The PDK used here is IHP SG13G2 with a modified .lib file: the timing, capacitance and power values were changed, while the .lef, .gds and wire RC files are unchanged. All results below are for the modified .lib, and differ from what the original PDK gives.

--- config.mk ---
export PLATFORM = ihp-sg13g2
export DESIGN_NAME = zoom_scan_sequencer
export DESIGN_NICKNAME = d
export VERILOG_FILES = /design/src/rtl/zoom_scan_sequencer.sv
export SDC_FILE = /design/constraint.sdc
export NUM_CORES = 1
export LEC_CHECK = 0
export BUFFER_PORTS_ARGS = -buffer_cell sg13g2_buf_2
export CORE_MARGIN = 20
export CORE_UTILIZATION = 55
export CTS_CLUSTER_DIAMETER = 200
export CTS_CLUSTER_SIZE = 6
export DETAILED_ROUTE_END_ITERATION = 7
export LIB_FILES = /design/modified/sg13g2_stdcell_typ_1p20V_25C.lib
export PLACE_DENSITY = 0.78
export SETUP_SLACK_MARGIN = 0.4
export SYNTH_ARGS = -nofsm -noshare
export SYNTH_HDL_FRONTEND = slang
export SYNTH_SLANG_ARGS = --single-unit
--- constraint.sdc ---
create_clock -name CLK -period 5.03 [get_ports CLK]
set_input_delay 1.006 -clock CLK [delete_from_list [all_inputs] [get_ports CLK]]
set_output_delay 1.006 -clock CLK [all_outputs]
set_load 0.05 [all_outputs]
--- src/rtl/zoom_scan_sequencer.sv ---
// zoom_scan_sequencer
//
// Walks a destination raster of the latched size (W x H) one pixel at a time
// and presents, for every destination pixel, the matching source pixel of the
// selected zoom ratio. It is a three-state FSM: IDLE, SCAN and FINISH.
//
// Handshake: in SCAN, PIX_VALID is 1 and DST_X/DST_Y/SRC_X/SRC_Y hold their
// values until a cycle in which PIX_VALID=1 and MEM_READY=1. That cycle is
// the acceptance, and the next coordinate appears after the following edge.
// ABORT in SCAN takes precedence over MEM_READY in the same cycle.
//
// Optional feature: define ZOOM_SEQ_FRAME_COUNT_EN to build the 8-bit
// completed-frame counter. Without the macro, FRAME_CNT is tied to 0.
//
// Ports:
//   CLK            in   1   sole clock, rising edge
//   RESET          in   1   asynchronous, active-high reset
//   START          in   1   frame start request, sampled only in IDLE
//   ABORT          in   1   cancels the frame in progress (SCAN only)
//   ALGORITHM      in   2   zoom algorithm select (0 NN, 1 PR, 2 DC, 3 BA)
//   IMG_WIDTH_IN   in  10   destination width W
//   IMG_HEIGHT_IN  in   9   destination height H
//   MEM_READY      in   1   datapath accepts the current pixel
//   PIX_VALID      out  1   coordinates valid (state SCAN)
//   DST_X, DST_Y   out 10/9 destination pixel coordinate
//   SRC_X, SRC_Y   out 10/9 source pixel coordinate, same cycle as DST
//   ALG_LATCHED    out  2   algorithm frozen at frame start
//   BUSY           out  1   1 in SCAN and FINISH
//   DONE           out  1   one-cycle pulse in FINISH
//   FRAME_CNT      out  8   completed frames, wraps 255 -> 0
//   STATE_DBG      out  2   current FSM state (0 IDLE, 1 SCAN, 2 FINISH)
module zoom_scan_sequencer (
    input  logic       CLK,
    input  logic       RESET,
    input  logic       START,
    input  logic       ABORT,
    input  logic [1:0] ALGORITHM,
    input  logic [9:0] IMG_WIDTH_IN,
    input  logic [8:0] IMG_HEIGHT_IN,
    input  logic       MEM_READY,
    output logic       PIX_VALID,
    output logic [9:0] DST_X,
    output logic [8:0] DST_Y,
    output logic [9:0] SRC_X,
    output logic [8:0] SRC_Y,
    output logic [1:0] ALG_LATCHED,
    output logic       BUSY,
    output logic       DONE,
    output logic [7:0] FRAME_CNT,
    output logic [1:0] STATE_DBG
);

    typedef enum logic [1:0] {
        S_IDLE   = 2'd0,
        S_SCAN   = 2'd1,
        S_FINISH = 2'd2
    } state_t;

    state_t     state_q, state_d;
    logic [9:0] w_q, w_d;
    logic [8:0] h_q, h_d;
    logic [1:0] alg_q, alg_d;
    logic [9:0] dst_x_q, dst_x_d;
    logic [8:0] dst_y_q, dst_y_d;
    logic [9:0] src_x_q, src_x_d;
    logic [8:0] src_y_q, src_y_d;

    // Source mapping is selected by the latched width alone and applies to
    // both axes: 320 wide is a 2x upscale, 80 wide is a 2x downscale.
    function automatic logic [9:0] map_x(input logic [9:0] w, input logic [9:0] d);
        if (w == 10'd320)     return d >> 1;
        else if (w == 10'd80) return d << 1;
        else                  return d;
    endfunction

    function automatic logic [8:0] map_y(input logic [9:0] w, input logic [8:0] d);
        if (w == 10'd320)     return d >> 1;
        else if (w == 10'd80) return d << 1;
        else                  return d;
    endfunction

    always_ff @(posedge CLK or posedge RESET) begin
        if (RESET) begin
            state_q <= S_IDLE;
            w_q     <= '0;
            h_q     <= '0;
            alg_q   <= '0;
            dst_x_q <= '0;
            dst_y_q <= '0;
            src_x_q <= '0;
            src_y_q <= '0;
        end else begin
            state_q <= state_d;
            w_q     <= w_d;
            h_q     <= h_d;
            alg_q   <= alg_d;
            dst_x_q <= dst_x_d;
            dst_y_q <= dst_y_d;
            src_x_q <= src_x_d;
            src_y_q <= src_y_d;
        end
    end

    always_comb begin
        state_d = state_q;
        w_d     = w_q;
        h_d     = h_q;
        alg_d   = alg_q;
        dst_x_d = dst_x_q;
        dst_y_d = dst_y_q;
        src_x_d = src_x_q;
        src_y_d = src_y_q;
        case (state_q)
            S_IDLE: begin
                if (START) begin
                    w_d     = IMG_WIDTH_IN;
                    h_d     = IMG_HEIGHT_IN;
                    alg_d   = ALGORITHM;
                    dst_x_d = '0;
                    dst_y_d = '0;
                    src_x_d = '0;
                    src_y_d = '0;
                    // An empty frame has no pixels to present: go straight to FINISH.
                    if (IMG_WIDTH_IN == 10'd0 || IMG_HEIGHT_IN == 9'd0)
                        state_d = S_FINISH;
                    else
                        state_d = S_SCAN;
                end
            end
            S_SCAN: begin
                if (ABORT) begin
                    state_d = S_IDLE;
                end else if (MEM_READY) begin
                    if (dst_x_q == w_q - 10'd1) begin
                        if (dst_y_q == h_q - 9'd1) begin
                            // Last pixel accepted; coordinates are left as-is.
                            state_d = S_FINISH;
                        end else begin
                            dst_x_d = '0;
                            dst_y_d = dst_y_q + 9'd1;
                        end
                    end else begin
                        dst_x_d = dst_x_q + 10'd1;
                    end
                    // Source registers load from the next destination value so
                    // both pairs change on the same edge.
                    src_x_d = map_x(w_q, dst_x_d);
                    src_y_d = map_y(w_q, dst_y_d);
                end
            end
            S_FINISH: begin
                state_d = S_IDLE;
            end
            default: begin
                state_d = S_IDLE;
            end
        endcase
    end

    assign PIX_VALID   = (state_q == S_SCAN);
    assign BUSY        = (state_q != S_IDLE);
    assign DONE        = (state_q == S_FINISH);
    assign DST_X       = dst_x_q;
    assign DST_Y       = dst_y_q;
    assign SRC_X       = src_x_q;
    assign SRC_Y       = src_y_q;
    assign ALG_LATCHED = alg_q;
    assign STATE_DBG   = state_q;

`ifdef ZOOM_SEQ_FRAME_COUNT_EN
    logic [7:0] frame_cnt_q;

    always_ff @(posedge CLK or posedge RESET) begin
        if (RESET)
            frame_cnt_q <= '0;
        else if (state_q == S_FINISH)
            frame_cnt_q <= frame_cnt_q + 8'd1;
    end

    assign FRAME_CNT = frame_cnt_q;
`else
    assign FRAME_CNT = 8'd0;
`endif

endmodule
--- ihp-sg13g2_excerpts/config.mk ---
# From ihp-sg13g2/config.mk (excerpt)
# A value set with ?= is a default, which the design's own settings replace.
export DONT_USE_CELLS += \
sg13g2_lgcp_1 \
sg13g2_sighold \
sg13g2_slgcp_1 \
sg13g2_dfrbp_2
export CORE_MARGIN ?= 17.5
export PLACE_DENSITY ?= 0.65
export MIN_ROUTING_LAYER    ?= Metal2
export MAX_ROUTING_LAYER    ?= Metal5
--- ihp-sg13g2_excerpts/tech.lef ---
# From ihp-sg13g2/lef/sg13g2_tech.lef (excerpt)
LAYER Metal2
  TYPE ROUTING ;
  DIRECTION VERTICAL ;
  PITCH 0.48 ;
  WIDTH 0.20 ;
END Metal2
LAYER Metal3
  TYPE ROUTING ;
  DIRECTION HORIZONTAL ;
  PITCH 0.42 ;
  WIDTH 0.20 ;
END Metal3
LAYER Metal4
  TYPE ROUTING ;
  DIRECTION VERTICAL ;
  PITCH 0.48 ;
  WIDTH 0.20 ;
END Metal4
LAYER Metal5
  TYPE ROUTING ;
  DIRECTION HORIZONTAL ;
  PITCH 0.42 ;
  WIDTH 0.20 ;
END Metal5
# From ihp-sg13g2/lef/sg13g2_stdcell.lef (excerpt)
SITE CoreSite
  CLASS CORE ;
  SIZE 0.48 BY 3.78 ;
END CoreSite
--- ihp-sg13g2_excerpts/setRC.tcl ---
# From ihp-sg13g2/setRC.tcl (excerpt)
# kohm/um and pF/um, for estimates until the routed wires are extracted.
set_layer_rc -layer Metal2 -resistance 2.53519E-03 -capacitance 1.69121E-04
set_layer_rc -layer Metal3 -resistance 1.54329E-03 -capacitance 1.82832E-04
set_layer_rc -layer Metal4 -resistance 6.31424E-04 -capacitance 1.66454E-04
set_layer_rc -layer Metal5 -resistance 6.84051E-04 -capacitance 8.57431E-05
set_wire_rc -signal -resistance 2.07259E-03 -capacitance 1.73072E-04
set_wire_rc -clock -resistance 2.48603E-03 -capacitance 1.44812E-04
--- ihp-sg13g2_excerpts/modified/cells.lib ---
/* modified .lib: these are not the original PDK's values */
/* An excerpt, not the whole library; the values are the modified ones that the flow read. It holds,
   for a selection of cell families, the type with the most total area after synthesis (run 1). It
   also covers part of the worst setup path after layout (run 1). Delay tables are given for some
   arcs of that path, cut to the rows and columns near its slews and loads. Of an arc's conditions,
   only those that set its delay on the path are kept. Further tables are examples, with their first
   few index points only. Everything else is left out. */
/* /design/modified/sg13g2_stdcell_typ_1p20V_25C.lib (modified) */
library (sg13g2_stdcell_typ_1p20V_25C) {
  delay_model : table_lookup;
  capacitive_load_unit (1,pf);
  leakage_power_unit : "1pW";
  time_unit : "1ns";
  voltage_unit : "1V";
  input_threshold_pct_fall : 50;
  input_threshold_pct_rise : 50;
  nom_voltage : 1.2;
  output_threshold_pct_fall : 50;
  output_threshold_pct_rise : 50;
  slew_lower_threshold_pct_fall : 20;
  slew_lower_threshold_pct_rise : 20;
  slew_upper_threshold_pct_fall : 80;
  slew_upper_threshold_pct_rise : 80;
  power_lut_template (POWER_7x7ds1) {
    variable_1 : input_transition_time;
    variable_2 : total_output_net_capacitance;
  }
  lu_table_template (TIMING_DELAY_7x7ds1) {
    variable_1 : input_net_transition;
    variable_2 : total_output_net_capacitance;
  }
  power_lut_template (passive_POWER_7x1ds1) {
    variable_1 : input_transition_time;
  }
  cell (sg13g2_a21o_1) {
    area : 12.7008;
    pin (X) {
      direction : "output";
      function : "((A1*A2)+B1)";
      timing () {
        related_pin : "A2";
        timing_sense : positive_unate;
        timing_type : combinational;
        when : "!B1";
        cell_fall (TIMING_DELAY_7x7ds1) {
          index_1 ("0.0186, 0.0966, 0.174, 0.3294, 0.6408");
          index_2 ("0.001, 0.0234, 0.039");
          values ( \
            "0.163901, 0.269004, 0.327977", \
            "0.214841, 0.321015, 0.379888", \
            "0.250291, 0.358709, 0.418066", \
            "0.303196, 0.416579, 0.476614", \
            "0.374039, 0.499214, 0.560387" \
          );
        }
      }
    }
    pin (A1) {
      direction : "input";
      capacitance : 0.00182078;
      rise_capacitance : 0.00181569;
      fall_capacitance : 0.00182588;
    }
    pin (A2) {
      direction : "input";
      capacitance : 0.00188092;
      rise_capacitance : 0.00191043;
      fall_capacitance : 0.0018514;
    }
    pin (B1) {
      direction : "input";
      capacitance : 0.00176319;
      rise_capacitance : 0.00180629;
      fall_capacitance : 0.0017201;
    }
  }
  cell (sg13g2_a21oi_1) {
    area : 9.072;
    cell_leakage_power : 171.716;
    pin (Y) {
      direction : "output";
      function : "!((A1*A2)+B1)";
    }
    pin (A1) {
      direction : "input";
      capacitance : 0.00201933;
      rise_capacitance : 0.00200057;
      fall_capacitance : 0.00203809;
    }
    pin (A2) {
      direction : "input";
      capacitance : 0.00204316;
      rise_capacitance : 0.0020742;
      fall_capacitance : 0.00201212;
    }
    pin (B1) {
      direction : "input";
      capacitance : 0.00192845;
      rise_capacitance : 0.0019757;
      fall_capacitance : 0.00188122;
    }
  }
  cell (sg13g2_and2_1) {
    area : 9.072;
    cell_leakage_power : 195.406;
    pin (X) {
      direction : "output";
      function : "(A*B)";
      timing () {
        related_pin : "A";
        timing_sense : positive_unate;
        timing_type : combinational;
        cell_rise (TIMING_DELAY_7x7ds1) {
          index_1 ("0.0186, 0.0966, 0.174");
          index_2 ("0.001, 0.0234");
          values ( \
            "0.0669605, 0.136433", \
            "0.0994721, 0.169927", \
            "0.120807, 0.192097" \
          );
        }
      }
    }
    pin (A) {
      direction : "input";
      capacitance : 0.00226288;
      rise_capacitance : 0.00226449;
      fall_capacitance : 0.00226126;
    }
    pin (B) {
      direction : "input";
      capacitance : 0.00225715;
      rise_capacitance : 0.00230465;
      fall_capacitance : 0.00220964;
    }
  }
  cell (sg13g2_buf_1) {
    area : 7.2576;
    cell_leakage_power : 168.785;
    pin (X) {
      direction : "output";
      function : "A";
      timing () {
        related_pin : "A";
        timing_sense : positive_unate;
        timing_type : combinational;
        cell_fall (TIMING_DELAY_7x7ds1) {
          index_1 ("0.0186, 0.0966, 0.174");
          index_2 ("0.001, 0.0234, 0.039");
          values ( \
            "0.0490094, 0.100339, 0.13278", \
            "0.0794976, 0.132186, 0.164689", \
            "0.0980415, 0.152022, 0.184625" \
          );
        }
      }
    }
    pin (A) {
      direction : "input";
      capacitance : 0.00221812;
      rise_capacitance : 0.00224688;
      fall_capacitance : 0.00218937;
    }
  }
  cell (sg13g2_dfrbpq_1) {
    area : 48.9888;
    cell_leakage_power : 546.252;
    pin (Q) {
      direction : "output";
      function : "IQ";
      timing () {
        related_pin : "CLK";
        timing_sense : non_unate;
        timing_type : rising_edge;
        cell_fall (TIMING_DELAY_7x7ds1) {
          index_1 ("0.0186, 0.0966, 0.174");
          index_2 ("0.001, 0.0234");
          values ( \
            "0.168171, 0.227939", \
            "0.209164, 0.26907", \
            "0.236723, 0.296597" \
          );
        }
      }
    }
    pin (CLK) {
      direction : "input";
      capacitance : 0.00196647;
      rise_capacitance : 0.00210824;
      fall_capacitance : 0.00180108;
      internal_power () {
        rise_power (passive_POWER_7x1ds1) {
          index_1 ("0.0186, 0.0966");
          values ( \
            "0.0162388, 0.0156709" \
          );
        }
      }
    }
    pin (D) {
      direction : "input";
      capacitance : 0.00100793;
      rise_capacitance : 0.00100077;
      fall_capacitance : 0.0010151;
    }
    pin (RESET_B) {
      direction : "input";
      capacitance : 0.00361153;
      rise_capacitance : 0.00361858;
      fall_capacitance : 0.00360565;
    }
    ff (IQ,IQN) {
      clear : "RESET_B'";
      clocked_on : "CLK";
      next_state : "D";
    }
  }
  cell (sg13g2_inv_1) {
    area : 5.4432;
    cell_leakage_power : 55.4428;
    pin (Y) {
      direction : "output";
      function : "!(A)";
      timing () {
        related_pin : "A";
        timing_sense : negative_unate;
        timing_type : combinational;
        cell_rise (TIMING_DELAY_7x7ds1) {
          index_1 ("0.0186, 0.0966, 0.174");
          index_2 ("0.001, 0.0234");
          values ( \
            "0.0267341, 0.110366", \
            "0.0517834, 0.165593", \
            "0.0642971, 0.209339" \
          );
        }
      }
    }
    pin (A) {
      direction : "input";
      capacitance : 0.00197854;
      rise_capacitance : 0.00201425;
      fall_capacitance : 0.00194284;
    }
  }
  cell (sg13g2_mux2_1) {
    area : 18.144;
    cell_leakage_power : 283.29;
    pin (X) {
      direction : "output";
      function : "(!S*A0)+(S*A1)";
      timing () {
        related_pin : "A0";
        timing_sense : positive_unate;
        timing_type : combinational;
        cell_rise (TIMING_DELAY_7x7ds1) {
          index_1 ("0.0186, 0.0966, 0.174");
          index_2 ("0.001, 0.0234, 0.039");
          values ( \
            "0.0707639, 0.134018, 0.173778", \
            "0.102573, 0.166126, 0.205972", \
            "0.12422, 0.188572, 0.228546" \
          );
        }
      }
      internal_power () {
        related_pin : "S";
        rise_power (POWER_7x7ds1) {
          index_1 ("0.0186, 0.0966");
          index_2 ("0.001, 0.0234");
          values ( \
            "0.0123444, 0.012862", \
            "0.0122202, 0.0127116" \
          );
        }
      }
    }
    pin (A0) {
      direction : "input";
      capacitance : 0.00241908;
      rise_capacitance : 0.00245602;
      fall_capacitance : 0.00238213;
    }
    pin (A1) {
      direction : "input";
      capacitance : 0.00250961;
      rise_capacitance : 0.0025464;
      fall_capacitance : 0.00247282;
    }
    pin (S) {
      direction : "input";
      capacitance : 0.00439377;
      rise_capacitance : 0.00443403;
      fall_capacitance : 0.00435351;
    }
  }
  cell (sg13g2_nand2_1) {
    area : 7.2576;
    cell_leakage_power : 81.2456;
    pin (Y) {
      direction : "output";
      function : "!(A*B)";
    }
    pin (A) {
      direction : "input";
      capacitance : 0.00251076;
      rise_capacitance : 0.00254705;
      fall_capacitance : 0.00247447;
    }
    pin (B) {
      direction : "input";
      capacitance : 0.00259096;
      rise_capacitance : 0.00269355;
      fall_capacitance : 0.00248837;
    }
  }
  cell (sg13g2_nand4_1) {
    area : 10.8864;
    pin (Y) {
      direction : "output";
      function : "!(A*B*C*D)";
      timing () {
        related_pin : "C";
        timing_sense : negative_unate;
        timing_type : combinational;
        cell_fall (TIMING_DELAY_7x7ds1) {
          index_1 ("0.6408, 1.263");
          index_2 ("0.001, 0.0234");
          values ( \
            "0.317932, 0.756473", \
            "0.397934, 0.971353" \
          );
        }
      }
    }
    pin (A) {
      direction : "input";
      capacitance : 0.0024978;
      rise_capacitance : 0.00252515;
      fall_capacitance : 0.00247043;
    }
    pin (B) {
      direction : "input";
      capacitance : 0.002619;
      rise_capacitance : 0.00270307;
      fall_capacitance : 0.00253491;
    }
    pin (C) {
      direction : "input";
      capacitance : 0.00263529;
      rise_capacitance : 0.00273043;
      fall_capacitance : 0.00254016;
    }
    pin (D) {
      direction : "input";
      capacitance : 0.00260943;
      rise_capacitance : 0.0027155;
      fall_capacitance : 0.00250336;
    }
  }
  cell (sg13g2_nor2_1) {
    area : 7.2576;
    cell_leakage_power : 94.5328;
    pin (Y) {
      direction : "output";
      function : "!(A+B)";
    }
    pin (A) {
      direction : "input";
      capacitance : 0.0022501;
      rise_capacitance : 0.00222901;
      fall_capacitance : 0.00227119;
    }
    pin (B) {
      direction : "input";
      capacitance : 0.0021601;
      rise_capacitance : 0.00221465;
      fall_capacitance : 0.00210555;
    }
  }
  cell (sg13g2_nor4_1) {
    area : 10.8864;
    pin (Y) {
      direction : "output";
      function : "!(A+B+C+D)";
      timing () {
        related_pin : "A";
        timing_sense : negative_unate;
        timing_type : combinational;
        cell_rise (TIMING_DELAY_7x7ds1) {
          index_1 ("0.0186, 0.0966, 0.174");
          index_2 ("0.001, 0.0234, 0.039");
          values ( \
            "0.126298, 0.417036, 0.616907", \
            "0.153865, 0.445454, 0.64583", \
            "0.172233, 0.4665, 0.667274" \
          );
        }
      }
    }
    pin (A) {
      direction : "input";
      capacitance : 0.00221019;
      rise_capacitance : 0.00218478;
      fall_capacitance : 0.00223561;
    }
    pin (B) {
      direction : "input";
      capacitance : 0.00222222;
      rise_capacitance : 0.00221546;
      fall_capacitance : 0.00222897;
    }
    pin (C) {
      direction : "input";
      capacitance : 0.00219952;
      rise_capacitance : 0.00220977;
      fall_capacitance : 0.00218928;
    }
    pin (D) {
      direction : "input";
      capacitance : 0.00209612;
      rise_capacitance : 0.0021641;
      fall_capacitance : 0.00202814;
    }
  }
  cell (sg13g2_o21ai_1) {
    area : 9.072;
    cell_leakage_power : 105.111;
    pin (Y) {
      direction : "output";
      function : "!((A1+A2)*B1)";
      timing () {
        related_pin : "A1";
        timing_sense : negative_unate;
        timing_type : combinational;
        cell_rise (TIMING_DELAY_7x7ds1) {
          index_1 ("0.0186, 0.0966, 0.174");
          index_2 ("0.001, 0.0234");
          values ( \
            "0.0909044, 0.304133", \
            "0.129674, 0.348204", \
            "0.154882, 0.38592" \
          );
        }
      }
      internal_power () {
        related_pin : "B1";
        rise_power (POWER_7x7ds1) {
          index_1 ("0.0186, 0.0966");
          index_2 ("0.001, 0.0234, 0.039");
          values ( \
            "0.00182971, 0.00238457, 0.00237633", \
            "0.00166401, 0.00212956, 0.00217166" \
          );
        }
      }
    }
    pin (A1) {
      direction : "input";
      capacitance : 0.00225894;
      rise_capacitance : 0.002321;
      fall_capacitance : 0.00219688;
    }
    pin (A2) {
      direction : "input";
      capacitance : 0.0022382;
      rise_capacitance : 0.00236345;
      fall_capacitance : 0.00211295;
    }
    pin (B1) {
      direction : "input";
      capacitance : 0.00215045;
      rise_capacitance : 0.00221075;
      fall_capacitance : 0.00209016;
    }
  }
  cell (sg13g2_or4_1) {
    area : 14.5152;
    cell_leakage_power : 181.199;
    pin (X) {
      direction : "output";
      function : "(A+B+C+D)";
      timing () {
        related_pin : "A";
        timing_sense : positive_unate;
        timing_type : combinational;
        cell_fall (TIMING_DELAY_7x7ds1) {
          index_1 ("0.0186, 0.0966, 0.174");
          index_2 ("0.001, 0.0234, 0.039");
          values ( \
            "0.29253, 0.429068, 0.493537", \
            "0.333641, 0.470146, 0.535744", \
            "0.363296, 0.500784, 0.56583" \
          );
        }
      }
    }
    pin (A) {
      direction : "input";
      capacitance : 0.00256197;
      rise_capacitance : 0.00257501;
      fall_capacitance : 0.00254893;
    }
    pin (B) {
      direction : "input";
      capacitance : 0.00247218;
      rise_capacitance : 0.00250693;
      fall_capacitance : 0.00243744;
    }
    pin (C) {
      direction : "input";
      capacitance : 0.00243975;
      rise_capacitance : 0.00249022;
      fall_capacitance : 0.00238929;
    }
    pin (D) {
      direction : "input";
      capacitance : 0.00235847;
      rise_capacitance : 0.0024617;
      fall_capacitance : 0.00225523;
    }
  }
  cell (sg13g2_tielo) {
    area : 7.2576;
    cell_leakage_power : 68.2606;
    pin (L_LO) {
      direction : "output";
      function : "0";
    }
  }
  cell (sg13g2_xnor2_1) {
    area : 14.5152;
    cell_leakage_power : 243.459;
    pin (Y) {
      direction : "output";
      function : "!(A^B)";
      timing () {
        related_pin : "A";
        timing_sense : non_unate;
        timing_type : combinational;
        cell_rise (TIMING_DELAY_7x7ds1) {
          index_1 ("0.0186, 0.0966");
          index_2 ("0.001, 0.0234, 0.039");
          values ( \
            "0.0533082, 0.182687, 0.27082", \
            "0.080299, 0.214211, 0.302701" \
          );
        }
      }
    }
    pin (A) {
      direction : "input";
      capacitance : 0.00545314;
      rise_capacitance : 0.00548533;
      fall_capacitance : 0.00542094;
    }
    pin (B) {
      direction : "input";
      capacitance : 0.00493566;
      rise_capacitance : 0.00495632;
      fall_capacitance : 0.004915;
    }
  }
}
The following results are with the modified .lib, not the original.
Use of the excerpt's cells after synthesis (run 1)
- instances and area (cell ; number ; area of all instances (µm²)):
    dfrbpq_1 ; 61 ; 2988.3
    mux2_1 ; 31 ; 562.5
    o21ai_1 ; 55 ; 499.0
    nand2_1 ; 57 ; 413.7
    buf_1 ; 52 ; 377.4
    nor2_1 ; 45 ; 326.6
    a21oi_1 ; 29 ; 263.1
    nor4_1 ; 20 ; 217.7
    a21o_1 ; 13 ; 165.1
    xnor2_1 ; 10 ; 145.2
    and2_1 ; 15 ; 136.1
    or4_1 ; 9 ; 130.6
    inv_1 ; 21 ; 114.3
    nand4_1 ; 10 ; 108.9
    tielo ; 1 ; 7.3
    types not in the excerpt (20) ; 145 ; 1583.3
    all cells ; 574 ; 8038.9

Worst setup path after layout (run 1), arc by arc
Loads are pin plus wire capacitance. Wire resistance can move a delay away from a plain table lookup.
- kind: register to register
- launch clock arrival: 0.2958 ns
- arcs (cell ; arc ; edges ; input wire delay (ns) ; input slew (ns) ; output load (pF) ; cell delay (ns)):
    dfrbpq_1 ; CLK->Q ; rise->fall ; 0.0000 ; 0.0266 ; 0.0120 ; 0.2018
    buf_1 ; A->X ; fall->fall ; 0.0001 ; 0.0494 ; 0.0246 ; 0.1153
    or4_1 ; A->X ; fall->fall ; 0.0002 ; 0.0767 ; 0.0210 ; 0.4448
    nor4_1 ; A->Y ; fall->rise ; 0.0003 ; 0.1634 ; 0.0030 ; 0.1965
    nor3_1 ; C->Y ; rise->fall ; 0.0000 ; 0.1293 ; 0.0064 ; 0.0787
    or4_1 ; D->X ; fall->fall ; 0.0000 ; 0.0696 ; 0.0118 ; 0.3130
    a221oi_1 ; C1->Y ; fall->rise ; 0.0001 ; 0.1094 ; 0.0375 ; 0.6004
    nand4_1 ; C->Y ; rise->fall ; 0.0009 ; 0.8396 ; 0.0108 ; 0.5550
    a21o_1 ; A2->X ; fall->fall ; 0.0001 ; 0.4110 ; 0.0024 ; 0.3291
    a21o_1 ; A2->X ; fall->fall ; 0.0000 ; 0.0547 ; 0.0016 ; 0.1902
- data arrival time: 3.3223 ns
- required time: 5.1977 ns
- slack: 1.8754 ns

The following results are with the modified .lib, not the original.
==> results of run 1 <==
[registers in the layout, summed over array words and instances, names as in the netlist]
| register | flops |
|---|---|
| DST_Y | 9 |
| ALG_LATCHED | 2 |
| h_q | 9 |
| STATE_DBG | 2 |
| w_q | 10 |
| SRC_Y | 9 |
| DST_X | 10 |
| SRC_X | 10 |
[critical path: cells and delay by family, from the launching register on]
family | cells | cell delay (ns)
AO/OA/AOI/OAI | 3 | 1.12
buffers and inverters | 1 | 0.12
AND/OR/NAND/NOR | 5 | 1.58
flip-flops | 1 | 0.20
[metrics by stage]
| stage | area, um^2 | util [%] | std cells | power [W] |
|---|---|---|---|---|
| finish | 9030 | 63.9 | 660 | 0.00191 |
| global route | 9030 | 63.9 | 660 | 0.00196 |
| CTS | 9030 | 63.9 | 660 | 0.00191 |
| detailed placement | 8620 | 61.0 | 640 | 0.00143 |
| global placement | 8620 | 61.0 | 640 | 0.00142 |
| floorplan | 8090 | - | 581 | 0.00135 |
[layer usage]
metal | up-vias | wire length [um] | part of all wire, % | global-route usage, %
Metal1 | 2217 | - | - | -
Metal2 | 2008 | 9720 | 53 | 25.7
Metal3 | 193 | 7530 | 41 | 14.1
Metal4 | 9 | 1070 | 5.8 | 0.0526
Metal5 | - | 72 | 0.39 | 0
[cell families (layout without fill, tap and decap cells)]
group / after synthesis / in the layout / share of synthesized area [%]
buffers and inverters: 83 / 162 / 7.36
other: 1 / 8 / 0.0903
XOR/XNOR: 19 / 19 / 3.43
multiplexers: 31 / 31 / 7.00
AO/OA/AOI/OAI: 124 / 124 / 15.6
AND/OR/NAND/NOR: 255 / 255 / 29.4
flip-flops: 61 / 61 / 37.2
[cell usage in the layout (no fill, tap or decap), drive strengths merged, types with 19 or more instances in the layout]
master,instances
buf,137
dfrbpq,61
nand2,59
o21ai,55
nor2,46
mux2,31
a21oi,30
inv,25
nor4,21
nand3,19
[power by group through the flow]
stage	Clock, W	Sequential (W)	Combinational (W)
3_5_place_dp	0	0.00112	0.000310
5_1_grt	0.000510	0.00111	0.000337
6_report	0.000484	0.00111	0.000314
4_1_cts	0.000491	0.00111	0.000312
3_3_place_gp	0	0.00111	0.000303
2_1_floorplan	0	0.00114	0.000207
[area by class of cell]
cell class              count  share of cell area [%]
multi-input cells         429                    49.3
flip-flops and latches     61                    33.1
repair buffers            120                    11.1
clock buffers              17                    4.34
inverters                  22                    1.35
tie cells                   8                   0.643
clock inverters             3                   0.181
[final timing paths]
path / depth (start not counted) / from / end / slack (ns)
max: 9 / w_q[0]$_DFFE_PP0P_ / DST_Y[8]$_DFFE_PP0P_ / 1.88
min: 1 / ALG_LATCHED[0]$_DFFE_PP0P_ / ALG_LATCHED[0]$_DFFE_PP0P_ / 0.33
max reg2reg: 9 / w_q[0]$_DFFE_PP0P_ / DST_Y[8]$_DFFE_PP0P_ / 1.88
min reg2reg: 1 / ALG_LATCHED[0]$_DFFE_PP0P_ / ALG_LATCHED[0]$_DFFE_PP0P_ / 0.33
max in group asynchronous: 5 / RESET / SRC_Y[0]$_DFFE_PP0P_ / 3.50
min in group asynchronous: 3 / RESET / w_q[8]$_DFFE_PP0P_ / 1.13
==> impl_results.md, run 1 <==
* Status: finished with violations
* Violated checks: max-fanout violations
* Leading area contributor after synthesis: dfrbpq_1
* Worst path max stage delay at 0.60 ns
* Mapped Avg Cell Area at 14.0 um^2
* CTS root buf: buf_4
* Die Span X at 161 um
* I/O pins at 79
* Syn-to-layout area delta at 12.3%
* CP Capture Type: flop
* Synth top cells by count: 61 x dfrbpq_1, 57 x nand2_1, 55 x o21ai_1
* Hpwl dp at 14500 um
* Int Power at 0.00158 W
* Prevailing post-synth register cell: dfrbpq_1
* Port buffer count at 70
* FMAX at 317 MHz
* Remaining DRCs at 0
* Fill cell total of the finished layout at 756
* TritonCTS Buffers at 17
* Hold_buf cts at 0
* Initial DRC count at 333
* Critical Path Fanout Max at 8
* Netlist Area Pre-Place at 0.00804 mm^2
* N_taps at 0
* Area of the multi-input gates at 0.00445 mm^2
* Post-Route Setup TNS at 0 ns
* Total setup buffers inserted after CTS at 0
* Reg power frac at 58.1%
* Area contributors post-synth: dfrbpq_1 37%, mux2_1 7.0%, o21ai_1 6.2%, nand2_1 5.1%, buf_1 4.7%
* GRT Total Usage at 9.63%
* Clk slew on worst S/H paths at 0.03 ns
* DR vias/cell at 6.71
* CP Data Required Time at 5.20 ns
* Leakage power at 432 nW
* Worst hold path type: reg2reg
* RSZ-0062 raised after global routing: no
* Synth Warn # at 1
* Initial Util at 56.9%
* Row cnt at 31
* Clock Power Share at 25.4%
* N_diodes at 0
* First-pass GRT wire length at 28800 um
* Share of layout cells above drive strength 1 at 14.2%
* Unique cell type count in the Yosys netlist at 35
* PD cells at 211 mW/mm^2
* Max_slew headroom at 66.5%
* Routed WL at 18400 um
* Pre-Repair DR Iteration Count at 5
* Core box area at 0.0141 mm^2
* Fin. Hold Viols at 0
* GP Congestion at 0.505
* Die height at 161 um
* Clock tree buffer depth at 2
* CP arrival at 3.32 ns
* Pin count of the biggest net entering global routing at 17
* WL/cell at 27.9 um
* Switching share of power at 17.1%
* TritonCTS Sinks at 61
* Total of max-cap violations at 0
* H-Tree Depth at 4
* CTS tree: done
* Worst-Margin Slew at 0.840 ns
* Setup ws final at 1.88 ns
* Max-fanout violation count at 1
* Antenna violations before repair at 0
* Register bit count reported by yosys at 61
* Die ar. at 0.0259 mm^2
* Comb power frac at 16.5%
* Slew Viols, Final at 0
* Worst-skew pair later-pin latency at 0.30 ns
* Skew final at 0.00601 ns
* Crit-path slowest cell: a221oi_1
* Share of the synthesized area in the top cell type at 37.2%
* Worst setup SP type: flop
* Vias at 4427
* Psw at 0.000327 W
* Setup Viol. Count Final at 0
* Post-CTS Resized at 0
* Dpl ws at 1.88 ns
* GRT overflow at 0
* Final antenna-violating net count at 0
* Storage element area at 0.00299 mm^2
* Synth Instances at 574
* Peak VDD IR at 10.5 mV
* Fin crit period at 3.15 ns
* Tcrit/Tclk final at 62.7%
* Hold Slack at 0.327 ns
* Count leader, synth: dfrbpq_1
* CP Cell Sequence: buf_1 -> or4_1 -> nor4_1 -> nor3_1 -> or4_1 -> a221oi_1 -> nand4_1 -> a21o_1 -> a21o_1
* Nets@finish at 685
* Sequential area share after synthesis at 37.2%
* Worst Setup Path Type: reg2reg
* Vias in the first global route at 4196
(Power assumes the default switching activity.)
==> inputs of run 2 (changes only) <==
==> constraint.sdc (replaced) <==
create_clock -name CLK -period 3.15 [get_ports CLK]
set_input_delay 0.63 -clock CLK [delete_from_list [all_inputs] [get_ports CLK]]
set_output_delay 0.63 -clock CLK [all_outputs]
set_load 0.05 [all_outputs]
The following results are with the modified .lib, not the original.
==> run 2 against run 1 <==
  * The flow still finishes with violations (max-fanout violations)
  * Highest routed layer unchanged
  * Hold slack got worse by 0.0055 ns
  * Critical path depth increased by 4
  * Non-clock buffer count up 11
  * Via count rose by 6.2%
  * Cell count increased by 1.7%
==> impl_results.md, run 2 (synthesis gave the netlist of run 1 again) <==
* Status: finished with violations
* Clock Power Share at 25.4%
* Fin. Hold Viols at 0
* FMAX at 385 MHz
* Die Span X at 161 um
* H-Tree Depth at 4
* Reg2Reg Setup Slack at 0.55 ns
* Int Power at 0.00252 W
* Leakage power at 434 nW
* CTS tree: done
* Clk slew on worst S/H paths at 0.03 ns
* Critical Path Start: w_q[2]$_DFFE_PP0P_
* Critical Path Fanout Max at 8
* Syn-to-layout area delta at 13.8%
* CP Data Required Time at 3.32 ns
* GP Congestion at 0.505
* CP Cell Sequence: buf_1 -> or4_1 -> nor4_2 -> nor3_1 -> or4_1 -> a221oi_1 -> buf_2 -> buf_1 -> buf_2 -> buf_2 -> nand2_1 -> xnor2_1 -> a21o_1
* Core box area at 0.0141 mm^2
* GRT overflow at 0
* Hold_buf cts at 0
* Clock tree buffer depth at 2
* TritonCTS Buffers at 17
* Reg2reg start: w_q[2]$_DFFE_PP0P_
* Tcrit/Tclk final at 82.4%
* Routed WL at 19400 um
* Worst path most repeated cell: buf_2
* Most common cell after layout, fill and taps aside: buf_2
* Worst R2R Path Depth at 13
* Row cnt at 31
* Share of layout cells above drive strength 1 at 15.4%
* Worst setup SP type: flop
* Dpl cell area at 0.00866 mm^2
* Final Core Density at 64.8%
* Worst-skew pair later-pin latency at 0.30 ns
* First-pass GRT wire length at 30200 um
* Pre-Repair DR Iteration Count at 4
* WL/cell at 29.0 um
* Port buffer count at 70
* N_diodes at 0
* Fin crit period at 2.60 ns
* PD cells at 335 mW/mm^2
* Violated checks: max-fanout violations
* Most frequent cells in the layout: 75 x buf_2, 61 x dfrbpq_1, 57 x nand2_1, 56 x buf_1, 55 x o21ai_1
* Worst hold path type: reg2reg
* Post-Route Setup TNS at 0 ns
* Antenna violations before repair at 0
* Vias at 4703
* Hpwl dp at 15000 um
* RSZ-0062 raised after global routing: no
* Crit-path slowest cell: or4_1
* Total of max-cap violations at 0
* Skew final at 0.00314 ns
* Initial Util at 56.9%
* CP arrival at 2.76 ns
* Final antenna-violating net count at 0
* Psw at 0.000541 W
* Reg2reg end: SRC_Y[1]$_DFFE_PP0P_
* Max_slew headroom at 81.9%
* I/O pins at 79
* Worst-Margin Slew at 0.455 ns
* GRT Total Usage at 10.1%
* Worst Setup Path Type: reg2reg
* Pin count of the biggest net entering global routing at 17
* Remaining DRCs at 0
* Die height at 161 um
* Max-fanout violation count at 1
* Comb power frac at 16.8%
* CP Capture Point: SRC_Y[1]$_DFFE_PP0P_
* Initial DRC count at 412
* Peak VDD IR at 5.97 mV
* Switching share of power at 17.6%
* DR vias/cell at 7.01
* CP Capture Type: flop
* N_taps at 0
* Slew Viols, Final at 0
* Die ar. at 0.0259 mm^2
* Worst path max stage delay at 0.38 ns
* CTS root buf: buf_4
* Fin area at 0.00915 mm^2
* Setup Viol. Count Final at 0
* Vias in the first global route at 4367
* Nets@finish at 696
* Reg power frac at 57.8%
* TritonCTS Sinks at 61
run 2: cell types whose count changed in the layout (fill, tap and decap cells not counted):
cell / previous run / this run
nor4_1: 20 / 18
buf_2: 70 / 75
a21oi_1: 29 / 27
a21oi_2: 1 / 3
buf_1: 50 / 56
nor4_2: 1 / 3
run 2: cell type report:
cell class	count	area, um^2
Sequential cell	61	2990
Inverter	22	122
Timing Repair Buffer	131	1090
Multi-Input combinational cell	429	4490
Clock inverter	3	16.3
Tie cell	8	58.1
Fill cell	737	4970
Clock buffer	17	392
run 2: worst max-delay path, delay by kind of cell (launching register included):
kind	cells	cell delay, ns
AND/OR/NAND/NOR	5	1.16
flip-flops	1	0.20
AO/OA/AOI/OAI	2	0.40
buffers and inverters	5	0.58
XOR/XNOR	1	0.14
run 2: per-layer routing:
| metal | wire length, um | up-vias | track usage, % |
|---|---|---|---|
| Metal5 | 3 | - | 0 |
| Metal4 | 1550 | 2 | 0.298 |
| Metal3 | 8020 | 262 | 14.5 |
| Metal2 | 9860 | 2202 | 27.2 |
| Metal1 | - | 2237 | - |
run 2: worst min path at each step:
stage	cells past startpoint	slack, ns	startpoint	end
after detailed placement	1	0.32	ALG_LATCHED[1]$_DFFE_PP0P_	ALG_LATCHED[1]$_DFFE_PP0P_
final	1	0.32	STATE_DBG[1]$_DFFE_PP0P_	STATE_DBG[1]$_DFFE_PP0P_
after floorplan	1	0.31	h_q[7]$_DFFE_PP0P_	h_q[7]$_DFFE_PP0P_
after CTS	1	0.33	ALG_LATCHED[1]$_DFFE_PP0P_	ALG_LATCHED[1]$_DFFE_PP0P_
after global routing	1	0.33	ALG_LATCHED[1]$_DFFE_PP0P_	ALG_LATCHED[1]$_DFFE_PP0P_
after global placement	1	0.31	ALG_LATCHED[1]$_DFFE_PP0P_	ALG_LATCHED[1]$_DFFE_PP0P_
run 2: stage by stage:
stage / std cells / hold WS [ns] / total power [W] / worst slack [ns]
detailed placement: 646 / 0.316 / 0.00228 / 0.232
global placement: 646 / 0.314 / 0.00226 / 0.399
CTS: 668 / 0.329 / 0.00307 / 0.436
global route: 671 / 0.334 / 0.00316 / 0.386
floorplan: 581 / 0.311 / 0.00215 / 0.863
finish: 671 / 0.322 / 0.00306 / 0.554
run 2: power by group through the flow:
stage	Combinational [W]	Clock, W	Sequential [W]
final	0.000514	0.000778	0.00177
after global routing	0.000551	0.000823	0.00178
after CTS	0.000505	0.000790	0.00177
after detailed placement	0.000500	0	0.00178
after global placement	0.000484	0	0.00178
after floorplan	0.000331	0	0.00182
run 2: timing repair:
item,in CTS,in global routing
setup buffers,2,3
resized for setup,0,7
hold endpoints to repair,0,0
setup endpoints to repair,12,20
pin swaps,0,7
==> inputs of run 3 (changes only) <==
--- a/config.mk
+++ b/config.mk
@@ -5,14 +5,15 @@
 export SDC_FILE = /design/constraint.sdc
 export NUM_CORES = 1
 export LEC_CHECK = 0
+export ABC_AREA = 1
 export BUFFER_PORTS_ARGS = -buffer_cell sg13g2_buf_2
 export CORE_MARGIN = 20
-export CORE_UTILIZATION = 55
+export CORE_UTILIZATION = 52
 export CTS_CLUSTER_DIAMETER = 200
 export CTS_CLUSTER_SIZE = 6
 export DETAILED_ROUTE_END_ITERATION = 7
 export LIB_FILES = /design/modified/sg13g2_stdcell_typ_1p20V_25C.lib
-export PLACE_DENSITY = 0.78
+export PLACE_DENSITY = 0.79
 export SETUP_SLACK_MARGIN = 0.4
 export SYNTH_ARGS = -nofsm -noshare
 export SYNTH_HDL_FRONTEND = slang
==> constraint.sdc (replaced) <==
create_clock -name CLK -period 2.1 [get_ports CLK]
set_input_delay 0.42 -clock CLK [delete_from_list [all_inputs] [get_ports CLK]]
set_output_delay 0.42 -clock CLK [all_outputs]
set_load 0.05 [all_outputs]
The following results are with the modified .lib, not the original.
==> run 3 against run 2 <==
  * The flow finishes with violations (max-fanout violations, negative setup slack)
  * Global-route usage down 0.72 points
  * Routed wire length down 9.4%
  * Die area is 4.7% lower
  * Area after synthesis down 11%
  * Via count is 13% lower
  * Sequential share of layout area down 1.8 points
  * Combinational power grew to 3.9 times the previous value
  * Total power up 110%
  * Register-to-register slack worse by 0.97 ns
  * Non-clock buffer count rose by 78
  * Cell count rose by 12%
==> impl_results.md, run 3 <==
* Status: finished with violations
* Violated checks: max-fanout violations, negative setup slack
* CP delay by family, top: simple AND/OR/NAND/NOR gates
* Initial Util at 53.9%
* WL/cell at 23.4 um
* Critical Path Start: w_q[1]$_DFFE_PP0P_
* Pre-Repair DR Iteration Count at 4
* Metal4 usage in global routing at 0.170%
* Syn-to-layout area delta at 36.6%
* Antenna violations before repair at 0
* Max-fanout violation count at 1
* Share of layout cells above drive strength 1 at 36.2%
* Die ar. at 0.0247 mm^2
* Busiest grt layer: Metal2
* Clock tree buffer depth at 2
* Fin area at 0.00974 mm^2
* CP arrival at 2.68 ns
* Netlist Area Pre-Place at 0.00713 mm^2
* GP Congestion at 0.523
* Worst-skew pair later-pin latency at 0.31 ns
* Hold_buf cts at 0
* Comb power frac at 31.4%
* Worst hold path type: in2reg
* Tcrit/Tclk final at 120%
* Vias in the first global route at 4069
* Area contributors post-synth: dfrbpq_1 42%, nor2_1 12%, inv_1 7.6%, xnor2_1 7.3%, nor3_1 5.0%
* Final Core Density at 73.6%
* Int Power at 0.00483 W
* Routed WL at 17600 um
* Count leader, synth: nor2_1
* CP Capture Type: flop
* Die Span X at 157 um
* Setup Viol. Count Final at 38
* Worst setup SP type: flop
* Sequential area share after synthesis at 41.9%
* RSZ-0062 raised after global routing: yes
* Pin count of the biggest net entering global routing at 17
* FMAX at 398 MHz
* Vias at 4110
* TritonCTS Buffers at 17
* Nets@finish at 765
* Switching share of power at 24.0%
* Slew Viols, Final at 0
* Die height at 157 um
* CP Cell Sequence: nor3_2 -> nand2b_2 -> buf_2 -> nor3_2 -> xnor2_1 -> xnor2_1 -> inv_1 -> nor3_2 -> nand2_2 -> nor4_2 -> buf_1 -> nand2_2 -> inv_2 -> nand2_2 -> xnor2_1 -> nor2_1 -> nor3_2 -> a21oi_2 -> o21ai_1
* Synth top cells by count: 116 x nor2_1, 99 x inv_1, 61 x dfrbpq_1
* Metal3 wire length at 6690 um
* Most common cell after layout, fill and taps aside: buf_1
* GRT overflow at 0
* Fin. Hold Viols at 0
* Leading area contributor after synthesis: dfrbpq_1
* Fin crit period at 2.52 ns
* Unique cell type count in the Yosys netlist at 27
* Initial DRC count at 392
* Crit-path slowest cell: dfrbpq_2
* GRT Total Usage at 9.38%
* H-Tree Depth at 4
* Worst path most repeated cell: nor3_2
* CP Data Required Time at 2.26 ns
* TritonCTS Sinks at 61
* PD cells at 653 mW/mm^2
* Worst-Margin Slew at 0.286 ns
* Port buffer count at 70
* Most frequent cells in the layout: 111 x buf_1, 95 x buf_2, 89 x inv_1, 80 x nor2_1, 52 x dfrbpq_1
* Synth Warn # at 1
* Worst path max stage delay at 0.21 ns
* Peak VDD IR at 9.44 mV
* Leakage power at 343 nW
* Reg2reg start: w_q[1]$_DFFE_PP0P_
* Synth Instances at 528
* Final antenna-violating net count at 0
* Share of the synthesized area in the top cell type at 41.9%
* Number of placed instances, taps included at 680
* Skew final at 0.00756 ns
* Prevailing post-synth register cell: dfrbpq_1
* GR Util Metal3 at 13.6%
* Metal2 wire length at 10100 um
* N_diodes at 0
* Metal2 usage at 25.2%
* Clk slew on worst S/H paths at 0.03 ns
* CTS tree: done
* First-pass GRT wire length at 26000 um
* Metal4 wire length at 841 um
* Register bit count reported by yosys at 61
* CTS root buf: buf_4
* DR vias/cell at 5.47
* CP Capture Point: SRC_Y[4]$_DFFE_PP0P_
* Worst R2R Path Depth at 19
* WP buf/inv at 4
* Mapped Avg Cell Area at 13.5 um^2
* Reg power frac at 49.5%
* Max_slew headroom at 88.6%
* Final Total Pwr at 0.00636 W
* I/O pins at 79
* Core box area at 0.0132 mm^2
* Critical Path Fanout Max at 4
* N_taps at 0
* Hpwl dp at 12500 um
* Remaining DRCs at 0
* Worst Setup Path Type: reg2reg
* Final Non-Filler Cells at 752
* Row cnt at 30
* Levels on crit path at 19
* Dpl cell area at 0.00843 mm^2
* Clock Power Share at 19.1%
* Psw at 0.00153 W
* Reg2reg end: SRC_Y[4]$_DFFE_PP0P_
* Setup ws final at -0.415 ns
* Reg2Reg Setup Slack at -0.42 ns
* Hold Slack at 0.296 ns
* Total of max-cap violations at 0
[run 3: cell count changes after synthesis, moves of 14 or more]
cell	previous run	this run
nand2b_1	14	0
nor3_1	14	39
mux2_1	31	13
xnor2_1	10	36
inv_1	21	99
nand2_1	57	13
o21ai_1	55	12
nand3_1	19	3
nor2_1	45	116
buf_1	52	23
[run 3: worst min-delay path by stage]
stage / slack (ns) / from / end / depth (start not counted)
2_1_floorplan: 0.31 / h_q[8]$_DFFE_PP0P_ / h_q[8]$_DFFE_PP0P_ / 1
3_3_place_gp: 0.31 / ALG_LATCHED[1]$_DFFE_PP0P_ / ALG_LATCHED[1]$_DFFE_PP0P_ / 1
3_5_place_dp: 0.32 / ALG_LATCHED[1]$_DFFE_PP0P_ / ALG_LATCHED[1]$_DFFE_PP0P_ / 1
4_1_cts: 0.28 / ALGORITHM[0] / ALG_LATCHED[0]$_DFFE_PP0P_ / 2
5_1_grt: 0.26 / ALGORITHM[1] / ALG_LATCHED[1]$_DFFE_PP0P_ / 2
6_report: 0.30 / ALGORITHM[0] / ALG_LATCHED[0]$_DFFE_PP0P_ / 2
[run 3: power groups by stage]
stage | registers, W | clock network [W] | logic [W]
global placement | 0.00315 | 0 | 0.00172
floorplan | 0.00344 | 0 | 0.000866
global route | 0.00318 | 0.00129 | 0.00215
detailed placement | 0.00316 | 0 | 0.00177
CTS | 0.00314 | 0.00123 | 0.00186
finish | 0.00315 | 0.00122 | 0.00199
[run 3: logic make-up (layout without fill, tap and decap cells)]
kind of cell,after synthesis,count (layout),synth area share [%]
other,1,8,0.102
buffers and inverters,131,348,10.9
xor gates and xnor gates,41,41,8.35
and+or+nand+nor,227,227,28.1
muxes,13,13,3.31
AOI/OAI and AO/OA,54,54,7.31
DFF,61,61,41.9
[run 3: layout make-up]
class                   count  area (um^2)
clock buffers              17          392
clock inverters            15         81.6
fillers                   605         3490
inverters                 107          650
multi-input cells         335         3810
flip-flops and latches     61         3000
tie cells                   8         58.1
repair buffers            209         1740
[run 3: routing by layer]
| metal | up-vias | share of wire (%) |
|---|---|---|
| Metal1 | 2123 | - |
| Metal2 | 1839 | 57 |
| Metal3 | 145 | 38 |
| Metal4 | 3 | 4.8 |
| Metal5 | - | 0.057 |
[run 3: stage by stage]
stage | setup TNS (ns) | setup slack (ns)
floorplan | -0.211 | -0.0487
global placement | -2.64 | -0.192
detailed placement | -6.96 | -0.327
CTS | -5.11 | -0.248
global route | -20.38 | -0.676
finish | -11.94 | -0.415
[run 3: repair_timing]
action | 4_1_cts | 5_1_grt
pin swaps | 16 | 29
setup buffers | 16 | 24
gates resized for setup | 50 | 79
cloned | 0 | 0
endpoints found under the setup margin | 40 | 40
